`config.mk`:
```
export PLATFORM = asap7
export DESIGN_NAME = cipher_host_ctrl
export DESIGN_NICKNAME = d
export VERILOG_FILES = /design/src/rtl/cipher_host_ctrl.sv
export SDC_FILE = /design/constraint.sdc
export NUM_CORES = 1
export LEC_CHECK = 0
export ABC_AREA = 1
export ABC_CLOCK_PERIOD_IN_PS = 770
export BUFFER_PORTS_ARGS = -buffer_cell BUFx2_ASAP7_75t_R
export CORE_AREA = 0.8 0.8 35.2 35.4
export CORNER = TC
export CTS_CLUSTER_SIZE = 40
export DETAILED_ROUTE_END_ITERATION = 8
export DIE_AREA = 0 0 36 36.2
export PLACE_DENSITY = 0.61
export SLEW_MARGIN = 5
export SYNTH_ARGS = -nofsm -noshare
export SYNTH_HDL_FRONTEND = slang
export SYNTH_SLANG_ARGS = --single-unit
```
`constraint.sdc`:
```
# times in ps, capacitances in fF
create_clock -name CLK -period 770 [get_ports CLK]
set_clock_uncertainty 20 [all_clocks]
set_input_delay 115.5 -clock CLK [delete_from_list [all_inputs] [get_ports CLK]]
set_output_delay 115.5 -clock CLK [all_outputs]
set_load 5 [all_outputs]
```
`src/rtl/cipher_host_ctrl.sv`:
```
// cipher_host_ctrl: host-side sequencer feeding key/blocks to one cipher_unit and returning results
module cipher_host_ctrl #(
   parameter int CK_HOLD     = 2,
   parameter int TIMEOUT_CYC = 64
) (
   input  logic              CLK,
   input  logic              CLR,
   input  logic              key_valid,
   output logic              key_ready,
   input  logic [255:0]      key_in,
   input  logic [1:0]        key_len,
   input  logic              in_valid,
   output logic              in_ready,
   input  logic [127:0]      in_data,
   input  logic              in_enc_dec,
   output logic              out_valid,
   input  logic              out_ready,
   output logic [127:0]      out_data,
   output logic              out_enc_dec,
   output logic              busy,
   output logic              err,
   output logic [15:0]       blk_cnt,
   output logic              cu_clr,
   output logic              cu_ck,
   output logic [7:0][31:0]  cu_key,
   output logic [1:0]        cu_kl,
   output logic              cu_enc_dec,
   output logic [3:0][31:0]  cu_state_i,
   input  logic [3:0][31:0]  cu_state_o,
   input  logic              cu_cf
);
   localparam int CW = $clog2(CK_HOLD + 1);
   localparam int TW = $clog2(TIMEOUT_CYC + 1);

   typedef enum logic [2:0] {IDLE, KEYCLR, START, RUN, HOLD} state_t;

   state_t            state_q;
   logic              key_loaded_q;
   logic              out_valid_q;
   logic              err_q;
   logic [15:0]       blk_cnt_q;
   logic              cu_clr_q;
   logic              cu_ck_q;
   logic [7:0][31:0]  cu_key_q;
   logic [1:0]        cu_kl_q;
   logic              cu_enc_dec_q;
   logic [3:0][31:0]  cu_state_i_q;
   logic [127:0]      out_data_q;
   logic              out_enc_dec_q;
   logic [TW-1:0]     timer_q;
   logic [CW-1:0]     ck_cnt_q;

   assign key_ready   = state_q == IDLE;
   assign in_ready    = (state_q == IDLE) & key_loaded_q & ~key_valid;
   assign busy        = state_q != IDLE;
   assign out_valid   = out_valid_q;
   assign out_data    = out_data_q;
   assign out_enc_dec = out_enc_dec_q;
   assign err         = err_q;
   assign blk_cnt     = blk_cnt_q;
   assign cu_clr      = cu_clr_q;
   assign cu_ck       = cu_ck_q;
   assign cu_key      = cu_key_q;
   assign cu_kl       = cu_kl_q;
   assign cu_enc_dec  = cu_enc_dec_q;
   assign cu_state_i  = cu_state_i_q;

   // Control FSM: key load with CK clear pulse, block start, run with timeout, result hold
   always_ff @(posedge CLK) begin
      if (CLR) begin
         state_q       <= IDLE;
         key_loaded_q  <= 1'b0;
         out_valid_q   <= 1'b0;
         err_q         <= 1'b0;
         blk_cnt_q     <= '0;
         cu_clr_q      <= 1'b1;
         cu_ck_q       <= 1'b1;
         cu_key_q      <= '0;
         cu_kl_q       <= '0;
         cu_enc_dec_q  <= 1'b0;
         cu_state_i_q  <= '0;
         out_data_q    <= '0;
         out_enc_dec_q <= 1'b0;
         timer_q       <= '0;
         ck_cnt_q      <= '0;
      end else begin
         case (state_q)
            IDLE: begin
               if (key_valid) begin
                  cu_key_q <= key_in;
                  cu_kl_q  <= key_len;
                  if (key_len == 2'd3) begin
                     err_q        <= 1'b1;
                     key_loaded_q <= 1'b0;
                  end else begin
                     key_loaded_q <= 1'b1;
                     cu_ck_q      <= 1'b1;
                     ck_cnt_q     <= '0;
                     state_q      <= KEYCLR;
                  end
               end else if (in_valid && key_loaded_q) begin
                  cu_state_i_q <= in_data;
                  cu_enc_dec_q <= in_enc_dec;
                  state_q      <= START;
               end
            end
            KEYCLR: begin
               if (ck_cnt_q == CW'(CK_HOLD - 1)) begin
                  cu_ck_q <= 1'b0;
                  state_q <= IDLE;
               end else begin
                  ck_cnt_q <= ck_cnt_q + 1'b1;
               end
            end
            START: begin
               cu_clr_q <= 1'b0;
               timer_q  <= '0;
               state_q  <= RUN;
            end
            RUN: begin
               if (cu_cf) begin
                  out_data_q    <= cu_state_o;
                  out_enc_dec_q <= cu_enc_dec_q;
                  out_valid_q   <= 1'b1;
                  blk_cnt_q     <= blk_cnt_q + 1'b1;
                  cu_clr_q      <= 1'b1;
                  state_q       <= HOLD;
               end else if (timer_q == TW'(TIMEOUT_CYC - 1)) begin
                  err_q    <= 1'b1;
                  cu_clr_q <= 1'b1;
                  state_q  <= IDLE;
               end else begin
                  timer_q <= timer_q + 1'b1;
               end
            end
            HOLD: begin
               if (out_ready) begin
                  out_valid_q <= 1'b0;
                  state_q     <= IDLE;
               end
            end
            default: state_q <= IDLE;
         endcase
      end
   end
endmodule

```
# ---- After elaboration in Yosys (flattened, before gate mapping)
# Cells that the tools add are included.
dict set report word_totals {
  ff_bits 549
  latch_bits 0
  mem_bits_rw 0
  rom_bits 0
  in_bits 521
  word_cells 98
  mem_count 0
}
dict set report op_classes {
  n_addsub 3
  multipliers 0
  n_div 0
  magnitude_cmp 0
  eq_ne 20
  n_shift 0
  mux 30
  bitwise 3
  n_reduce_logical 17
}
# op count
set ops {}
lappend ops {{$mux W3} 7}
lappend ops {{$ne A2 B2 Y1 const B} 9}
lappend ops {{$add A16 B1 Y16 const B} 1}
lappend ops {{$pmux W3 S5} 1}
lappend ops {{$mux W7} 2}
lappend ops {{$pmux W7 S2} 1}
lappend ops {{$mux W1} 11}
lappend ops {{$reduce_and A5 Y1} 2}
lappend ops {{$reduce_and A3 Y1} 3}
lappend ops {{$pmux W1 S2} 4}
lappend ops {{$reduce_and A4 Y1} 2}
lappend ops {{$reduce_bool A2 Y1} 4}
lappend ops {{$add A7 B1 Y7 const B} 1}
lappend ops {{$eq A7 B6 Y1 const B} 1}
lappend ops {{$eq A3 B2 Y1 const B} 2}
lappend ops {{$mux W2} 3}
lappend ops {{$ne A3 B3 Y1 const B} 2}
lappend ops {{$reduce_and A2 Y1} 3}
lappend ops {{$pmux W2 S2} 1}
lappend ops {{$eq A3 B1 Y1 const B} 1}
lappend ops {{$eq A3 B3 Y1 const B} 1}
lappend ops {{$logic_not A3 Y1} 1}
lappend ops {{$ne A3 B2 Y1 const B} 1}
lappend ops {{$reduce_bool A3 Y1} 1}
lappend ops {{other kinds (7)} 8}

# ---- Longest topological paths before layout
# Gate-level depths: netlist of the first run.
dict set report depth {
  ltp_word 4
  depth_mapped 10
  ltp_nobuf 10
}

# ---- Worst setup path after synthesis of the first run
# Ideal clock, no wire load.
dict set report synth_path {
  kind {input-to-reg}
  start {input CLR}
  end {register cu_key_q, in the netlist cu_key[100]}
  setup_ps 19.4
  arrival_ps 300.1
  required_time_ps 730.6
  slack_ps 430.6
  cell_stages 7
  path_buffers 4
  cell_sequence {BUFx2 -> INVx1 -> BUFx2 -> BUFx2 -> BUFx2 -> OA21x2 -> OA21x2}
}
# item line
set synth_lines {}
lappend synth_lines {{from (decl)} 7} ;# input logic CLR,
lappend synth_lines {{to (signal assigned)} 90} ;# cu_key_q <= key_in;
lappend synth_lines {{to (decl)} 44} ;# logic [7:0][31:0] cu_key_q;

# ---- Worst setup path in the final report of the first run
dict set report layout_path {
  start {register state_q[2]}
  end {register cu_key_q, in the netlist cu_key[249]}
}
dict set report layout_between {
  elab_chain_cells 2
}
# item line
set layout_rtl {}
lappend layout_rtl {{from (decl)} 37} ;# state_t state_q;
lappend layout_rtl {{from (signal assigned)} 71} ;# state_q <= IDLE;
lappend layout_rtl {{from (signal assigned)} 99} ;# state_q <= KEYCLR;
lappend layout_rtl {{from (signal assigned)} 104} ;# state_q <= START;
lappend layout_rtl {{$logic_not A3 Y1} 87} ;# case (state_q)
lappend layout_rtl {{$reduce_and A2 Y1 (no line)} -}
# No other way between the ends.
# A chain may end at the register's enable or synchronous reset.

==> results of run 1 <==
## cell usage in the layout (no fill, tap or decap), types with 4 or more instances in the layout
master / Yosys / final
NOR2x1: 37 / 37
NOR2x2: 5 / 5
NAND2x2: 4 / 4
NAND2x1: 45 / 45
INVx2: 5 / 4
BUFx10: 0 / 10
BUFx3: 30 / 17
BUFx24: 0 / 4
INVx1: 561 / 560
OA21x2: 1039 / 1039
NAND3x1: 6 / 6
AND2x2: 11 / 11
BUFx2: 120 / 1183
DFFHQNx1: 549 / 549
AO21x1: 7 / 7
AOI21x1: 20 / 20
BUFx4f: 0 / 5
AND3x1: 13 / 13
BUFx6f: 24 / 6
NOR3x1: 4 / 4
BUFx16f: 0 / 28
OAI21x1: 14 / 14
## worst max path at each step
stage               cells past startpoint               startpoint                           to  slack, ps
floorplan                               7                      CLR     cu_key[100]$_SDFFE_PP0P_        431
global placement                        7                key_valid   cu_state_i[3]$_SDFFE_PP0P_        285
detailed placement                      7                key_valid   cu_state_i[4]$_SDFFE_PP0P_        284
CTS                                     8  state_q[2]$_SDFFE_PP0P_  cu_state_i[59]$_SDFFE_PP0P_        298
global route                            9  state_q[2]$_SDFFE_PP0P_  cu_state_i[59]$_SDFFE_PP0P_        277
finish                                  6  state_q[2]$_SDFFE_PP0P_     cu_key[249]$_SDFFE_PP0P_        271
## worst register-to-register path, stage delays in order, from the launching register on
cell      delay, ps
DFFHQNx1         77
AND2x4           35
NAND2x2          18
NOR2x1           65
BUFx10           61
BUFx24           51
OA21x2          159
## cells by family after synthesis
family / share of synthesized area
flip-flops: 0.494
XOR/XNOR: 0.000495
AND/OR/NAND/NOR: 0.0392
AO/OA/AOI/OAI: 0.343
buffers and inverters: 0.123
## power breakdown
group | internal, mW | leakage, nW | switching [mW] | total (mW)
registers | 1.08 | 122 | 0.0396 | 1.12
clock network | 0.340 | 20.0 | 0.313 | 0.653
logic | 0.404 | 276 | 0.590 | 0.994
total | 1.83 | 419 | 0.942 | 2.77
## cell type report
| cell class | count | share of cell area |
|---|---|---|
| clock buffers | 50 | 0.0294 |
| flip-flops and latches | 549 | 0.379 |
| well taps | 321 | 0.0222 |
| clock inverters | 8 | 0.00235 |
| inverters | 566 | 0.0590 |
| repair buffers | 1206 | 0.214 |
| multi-input cells | 1215 | 0.294 |
## metal layers
metal  track usage  up-vias  share of wire
M1               -    10000              -
M2           0.200    13500           0.36
M3           0.157     1954           0.40
M4          0.0534      730           0.15
M5          0.0455        2          0.090
M6               0        0              0
M7               0        -              0
## state kept, by name (all words and copies together), names as in the netlist
name / flops
cu_enc_dec: 1
blk_cnt: 16
out_enc_dec: 1
cu_ck: 1
cu_key: 256
state_q: 3
out_data: 128
timer_q: 7
err: 1
key_loaded_q: 1
cu_clr: 1
cu_kl: 2
out_valid: 1
cu_state_i: 128
ck_cnt_q: 2
## synth_stat cells
cell type | number | area (um^2)
NOR2x1 | 37 | 3.24
DFFHQNx1 | 549 | 160
OA21x2 | 1039 | 106
AO21x1 | 7 | 0.612
NAND2x2 | 4 | 0.583
NAND2x1 | 45 | 3.94
BUFx12f | 1 | 0.262
BUFx3 | 30 | 2.62
AOI21x1 | 20 | 2.33
AND3x1 | 13 | 1.14
XOR2x2 | 1 | 0.160
OA211x2 | 2 | 0.233
AND2x4 | 1 | 0.146
NAND3x1 | 6 | 0.962
NOR2x2 | 5 | 0.729
BUFx2 | 120 | 8.75
NOR3x1 | 4 | 0.642
OR4x1 | 1 | 0.102
INVx2 | 5 | 0.292
AND2x2 | 11 | 0.962
OR3x1 | 3 | 0.262
BUFx6f | 24 | 3.50
OAI21x1 | 14 | 1.63
INVx1 | 561 | 24.5
AOI211x1 | 2 | 0.350
## stage by stage
step	instances	util	power [mW]	setup WS (ps)	instance area, um^2
detailed placement	3736	0.336	2.14	284	399
floorplan	2505	-	1.89	431	324
finish	3915	0.355	2.77	271	422
global placement	3736	0.336	2.14	285	399
CTS	3905	0.354	2.78	298	420
global route	3915	0.355	2.85	277	422
==> flow_summary.json, run 1 <==
{
  "status": "complete, no violations",
  "syn_avg_cell_area_um2": 0.129,
  "finalSetupTns_ps": 0,
  "ys_warn_count": 1,
  "synth_nets": 3026,
  "grt_pass1_vias": 23400,
  "wl_m3_um": 4180,
  "wl_per_cell_um": 2.67,
  "fp.dieH_um": 36.2,
  "cp_slowest_stage_delay_ps": 77,
  "reg2reg_depth": 6,
  "routed_wl_um": 10500,
  "cts_buffers": 31,
  "critPathBufInv": 2,
  "min_period_over_period": 0.649,
  "multi_input_area_um2": 124,
  "wl_m2_um": 3810,
  "tightest_slew_ps": 297,
  "grt_pass1_wl_um": 14800,
  "seq_area_um2": 160,
  "numClockSinks": 549,
  "slew_headroom": 0.0728,
  "clk_pin_slew_worst_paths_ps": 18,
  "grt_max_degree": 123,
  "cp_top_family": "simple AND/OR/NAND/NOR gates",
  "cts_tree": "done",
  "holdCritPathClass": "input port to flip-flop",
  "post_cts_resized": 0,
  "finalSetupViolCount": 0,
  "fillers": 5675,
  "drive_gt1_frac": 0.649,
  "power_density_nw_per_um2": 6570,
  "worstPathRequired_ps": 841,
  "endpoint_kind": "flip-flop",
  "ys_ff_latch": 549,
  "worstPathMaxFanout": 104,
  "criticalPathCategory": "flip-flop to flip-flop",
  "cp.arrival_ps": 571,
  "slew_viol_final": 0,
  "fmax_mhz": 2000,
  "netlist_area_um2": 324,
  "initial_core_util": 0.273,
  "drc": 0,
  "htreeDepth": 1,
  "crit_path_start_kind": "flip-flop",
  "clockRootBuffer": "BUFx8",
  "yosysSeqAreaShare": 0.494,
  "p_leak_nw": 419,
  "worstReg2RegEnd": "cu_key[249]$_SDFFE_PP0P_",
  "synthCells": 2505,
  "drv_cap": 0,
  "design.core.area_um2": 1190,
  "grt_overflow": 0,
  "timing.rr.start": "state_q[2]$_SDFFE_PP0P_",
  "place_congestion": 0.604,
  "ctsHoldBuffers": 111,
  "r2r_slack_ps": 271,
  "io_pins": 1060,
  "dr_wl_m4_um": 1520,
  "hold_start": "in_data[63]",
  "grt.total_usage": 0.0915,
  "rsz0062_at_grt": "no",
  "worstHoldEndpoint": "cu_state_i[63]$_SDFFE_PP0P_",
  "vias": 26300,
  "post-cts-setup-buffer-count": 0,
  "dr.pass1.iters": 4,
  "crit_slowest_cell": "DFFHQNx1",
  "drtAntennaViolNets": 0,
  "die_w_um": 36,
  "diodes": 0,
  "io_buffers": 1059,
  "clk_latency_ps": 111,
  "min_path_cells": 2,
  "crit_path_cell_trace": "AND2x4 -> NAND2x2 -> NOR2x1 -> BUFx10 -> BUFx24 -> OA21x2",
  "yosys.cell_types.count": 25,
  "peakVddDrop_uv": 2120,
  "period_needed_ps": 499,
  "hold_viol_final": 0,
  "first_iter_violations": 506,
  "cts_buffer_depth": 3,
  "num_rows": 128,
  "num-nets-final": 4090,
  "avgViaCountPerCell": 6.71,
  "dieArea_um2": 1300,
  "fin_hold_ws_ps": 11.2,
  "syn2layout_area_growth_pct": 30.2,
  "dpl.hpwl_um": 7980
}
Note: power is estimated with default switching activity, not from simulation.
==> run 2, diff against run 1 <==
- ABC_CLOCK_PERIOD_IN_PS: 770 -> 520
- clock period: 770 -> 520 ps (I/O delays scaled with it)
==> flow_summary.json, run 2 (synthesized netlist as in run 1, its figures left out) <==
{
  "io_pins": 1060,
  "hold_start": "cu_state_o[71]",
  "finalSetupViolCount": 0,
  "drtAntennaViolNets": 0,
  "worst_slack_ps": 122,
  "io_buffers": 1059,
  "first_iter_violations": 403,
  "place_congestion": 0.622,
  "slew_viol_final": 0,
  "ctsHoldBuffers": 764,
  "dr_wl_m4_um": 1530,
  "multi_input_area_um2": 124,
  "clk_pin_slew_worst_paths_ps": 19,
  "p_total_mw": 4.25,
  "criticalPathCategory": "flip-flop to output port",
  "period_needed_ps": 398,
  "num_rows": 128,
  "startpoint": "state_q[0]$_SDFFE_PP0P_",
  "largest_register_ffs": 256,
  "initial_core_util": 0.273,
  "num-nets-final": 5098,
  "fillers": 5460,
  "routed_wl_um": 11300,
  "crit_path_start_kind": "flip-flop",
  "seq_area_um2": 160,
  "numClockSinks": 549,
  "tightest_slew_ps": 172,
  "min_period_over_period": 0.766,
  "post_cts_resized": 0,
  "drv_cap": 0,
  "placedCellCount": 3759,
  "cp_slowest_stage_delay_ps": 85,
  "dr.pass1.iters": 4,
  "wl_per_cell_um": 2.29,
  "cts_tree": "done",
  "finalSetupTns_ps": 0,
  "endpoint_kind": "output port",
  "avgViaCountPerCell": 6.33,
  "vias": 31200,
  "cts_buffers": 31,
  "power_density_nw_per_um2": 8580,
  "hold_viol_final": 0,
  "cp.arrival_ps": 300,
  "status": "complete, no violations",
  "grt_overflow": 0,
  "dpl.hpwl_um": 8100,
  "final_cell_area_um2": 495,
  "post-cts-setup-buffer-count": 0,
  "drc": 0,
  "grt_pass1_wl_um": 15900,
  "dieArea_um2": 1300,
  "fmax_mhz": 2510,
  "pre_cts_ws_ps": 131,
  "clockRootBuffer": "BUFx8",
  "rsz0062_at_grt": "no",
  "slew_headroom": 0.461,
  "wl_m2_um": 3990,
  "drive_gt1_frac": 0.726,
  "crit_path_cell_trace": "INVx2 -> NOR2x2 -> AND3x1 -> BUFx2",
  "clk_latency_ps": 110,
  "dpl_cell_area_um2": 401,
  "worstPathRequired_ps": 422,
  "grt.total_usage": 0.0965,
  "peakVddDrop_uv": 3090,
  "final_cells": 4921,
  "diodes": 0,
  "grt_max_degree": 89,
  "worstPathMaxFanout": 5,
  "p_leak_nw": 493,
  "htreeDepth": 1,
  "wl_m3_um": 4900,
  "layout_commonest_cell": "BUFx2",
  "syn2layout_area_growth_pct": 52.7,
  "design.core.area_um2": 1190,
  "timing.rr.start": "state_q[2]$_SDFFE_PP0P_",
  "holdCritPathClass": "input port to flip-flop",
  "fp.dieH_um": 36.2,
  "grt_pass1_vias": 27300,
  "die_w_um": 36,
  "mostFrequentLayoutCells": "BUFx2, OA21x2, INVx1",
  "fin_hold_ws_ps": 6.05,
  "crit_slowest_cell": "DFFHQNx1",
  "final_util": 0.417,
  "cts_buffer_depth": 3
}
==> run 2: changes by cell type in the layout (fill, tap and decap cells not counted), sizes merged <==
cell | previous run | this run
BUF | 1256 | 2264
INV | 573 | 571
==> run 2: final timing paths <==
kind / endpoint / slack [ps] / cells past startpoint
worst max-delay path: in_ready / 122 / 4
worst min-delay path: out_data[71]$_SDFFE_PP0P_ / 6 / 4
worst max register to register: cu_state_i[35]$_SDFFE_PP0P_ / 138 / 9
worst min register to register: err$_SDFFE_PP0P_ / 34 / 1
==> run 2: routing by layer <==
metal / GRT usage / share of wire / up-vias
M2: 0.206 / 0.35 / 16000
M6: 0 / 0.00036 / 0
M5: 0.0437 / 0.073 / 4
M7: 0 / 0 / -
M3: 0.177 / 0.44 / 2384
M1: - / - / 12100
M4: 0.0506 / 0.14 / 738
==> run 2: power by group <==
| group | total (mW) | internal (mW) | leakage, nW | switching (mW) |
|---|---|---|---|---|
| Clock | 0.950 | 0.492 | 19.4 | 0.458 |
| Combinational | 1.63 | 0.705 | 351 | 0.926 |
| Sequential | 1.67 | 1.61 | 122 | 0.0602 |
| Total | 4.25 | 2.80 | 493 | 1.44 |
==> run 2: worst max-delay path: cells and delay by family, from the launching register on <==
family                 cells  cell delay (ps)
DFF                        1               85
and+or+nand+nor            2               53
buffers and inverters      2               57
==> run 2: layout make-up <==
type | count | area share
Tap cell | 321 | 0.0189
Inverter | 566 | 0.0503
Multi-Input combinational cell | 1215 | 0.251
Timing Repair Buffer | 2214 | 0.330
Sequential cell | 549 | 0.324
Clock buffer | 50 | 0.0247
Clock inverter | 6 | 0.00153
==> run 3, diff against run 2 <==
- ABC_CLOCK_PERIOD_IN_PS: 520 -> 355
- CORE_AREA: 0.8 0.8 35.2 35.4 -> 0.8 0.8 36 36.2
- DIE_AREA: 0 0 36 36.2 -> 0 0 36.8 37
- clock period: 520 -> 355 ps (I/O delays scaled with it)
==> flow_summary.json, run 3 (synthesized netlist as in run 1, its figures left out) <==
{
  "hold_viol_final": 0,
  "pwr-share-clk": 0.241,
  "vias": 32700,
  "worstReg2RegEnd": "cu_state_i[69]$_SDFFE_PP0P_",
  "power_density_nw_per_um2": 12700,
  "num_rows": 131,
  "grt.total_usage": 0.0951,
  "crit_path_start_kind": "flip-flop",
  "dr_wl_m4_um": 1710,
  "startpoint": "state_q[1]$_SDFFE_PP0P_",
  "cp.arrival_ps": 406,
  "rsz0062_at_grt": "yes",
  "p_sw_mw": 2.19,
  "drive_gt1_frac": 0.741,
  "fin_hold_ws_ps": 7.69,
  "timing.rr.start": "state_q[1]$_SDFFE_PP0P_",
  "period_needed_ps": 348,
  "io_pins": 1060,
  "worstPathMaxFanout": 43,
  "clk_latency_ps": 98,
  "fillers": 5487,
  "pwr-share-comb": 0.388,
  "first_iter_violations": 450,
  "finalSetupTns_ps": 0,
  "drc": 0,
  "worstPathRequired_ps": 413,
  "status": "complete, no violations",
  "min_period_over_period": 0.980,
  "routed_wl_um": 12000,
  "slew_viol_final": 0,
  "grt_max_degree": 103,
  "criticalPathCategory": "flip-flop to flip-flop",
  "io_buffers": 1059,
  "grt_pass1_vias": 27400,
  "largest_register_ffs": 256,
  "finalSetupViolCount": 0,
  "htreeDepth": 2,
  "cts_buffer_depth": 3,
  "p_leak_nw": 529,
  "cp-endpoint": "cu_state_i[69]$_SDFFE_PP0P_",
  "numClockSinks": 549,
  "grt_overflow": 0,
  "reg2reg_depth": 11,
  "syn2layout_area_growth_pct": 60.6,
  "power.share.switching": 0.333,
  "drv_cap": 0,
  "place_congestion": 0.627,
  "tightest_slew_ps": 136,
  "num-nets-final": 5358,
  "slew_headroom": 0.576,
  "dr.pass1.iters": 4,
  "design.core.area_um2": 1240,
  "holdCritPathClass": "input port to flip-flop",
  "drtAntennaViolNets": 0,
  "wl_per_cell_um": 2.31,
  "peakVddDrop_uv": 5200,
  "diodes": 0,
  "fmax_mhz": 2870,
  "endpoint_kind": "flip-flop",
  "cts_buffers": 34,
  "mostFrequentLayoutCells": "BUFx2, OA21x2, INVx1",
  "r2r_slack_ps": 7,
  "avgViaCountPerCell": 6.30,
  "layout_commonest_cell": "BUFx2",
  "grt_pass1_wl_um": 16100,
  "wl_m3_um": 5430,
  "clk_pin_slew_worst_paths_ps": 18,
  "clockRootBuffer": "BUFx8",
  "dieArea_um2": 1360,
  "wl_m2_um": 4060,
  "intPower_mw": 4.40,
  "fp.dieH_um": 37,
  "cts_tree": "done",
  "die_w_um": 36.8,
  "pwr-share-seq": 0.371,
  "dpl.hpwl_um": 8370,
  "initial_core_util": 0.261
}
run 3: changes by cell type in the layout (fill, tap and decap cells not counted), sizes merged:
cell     delta
BUF       +261
CKINVDC     +1
INV         -1
run 3: how the worst min path moves through the flow:
stage	startpoint	to	slack, ps	cells after the start
floorplan	err$_SDFFE_PP0P_	err$_SDFFE_PP0P_	32	1
global placement	err$_SDFFE_PP0P_	err$_SDFFE_PP0P_	34	1
detailed placement	err$_SDFFE_PP0P_	err$_SDFFE_PP0P_	34	1
CTS	key_in[48]	cu_key[48]$_SDFFE_PP0P_	-36	3
global route	in_data[123]	cu_state_i[123]$_SDFFE_PP0P_	-2	5
finish	key_valid	state_q[1]$_SDFFE_PP0P_	8	5
run 3: through the flow:
stage	instances	instance area [um^2]	total power, mW	worst slack, ps	utilization
6_report	5189	520	6.59	6.95	0.419
5_1_grt	5189	520	6.76	-3.14	0.419
4_1_cts	4628	478	6.44	5.31	0.384
3_5_place_dp	3791	405	4.70	28.4	0.326
3_3_place_gp	3791	405	4.70	28.4	0.326
2_1_floorplan	2505	324	4.10	48.2	-
run 3: routing by layer:
layer	vias up	share of wire	GRT usage
M1	12600	-	-
M2	16700	0.34	0.205
M3	2647	0.45	0.176
M4	774	0.14	0.0488
M5	2	0.065	0.0392
M6	2	0	0
M7	-	0.00033	0
run 3: final cells by class:
| type | count | area, um^2 | share of cell area |
|---|---|---|---|
| clock buffer | 54 | 14.8 | 0.0285 |
| timing repair buffer | 2471 | 186 | 0.357 |
| multi-input combinational | 1215 | 124 | 0.239 |
| tap | 328 | 9.56 | 0.0184 |
| inverter | 566 | 24.9 | 0.0479 |
| clock inverter | 6 | 1.04 | 0.00199 |
| sequential | 549 | 160 | 0.308 |
run 3: power groups by stage:
stage	Sequential [mW]	Combinational [mW]	Clock, mW
CTS	2.44	2.40	1.60
floorplan	2.50	1.59	0
global route	2.45	2.65	1.66
global placement	2.51	2.20	0
finish	2.44	2.56	1.59
detailed placement	2.51	2.20	0
run 3: critical path, stage by stage, from the launching register on:
cell and delay [ps]:
DFFHQNx1 57, BUFx3 25, AND2x4 20, NAND2x2 13, NOR2x2 15, INVx3 11, NOR2x2 21, BUFx6f 25
BUFx12f 20, OA21x2 35, OA21x2 22, BUFx2 18
run 3: timing repair:
item,CTS,global route
hold buffers,774,543
setup endpoints to repair,1,135
pin swaps,0,23
setup buffers,3,13
cloned,0,5
hold endpoints to repair,532,282
resized for setup,0,15
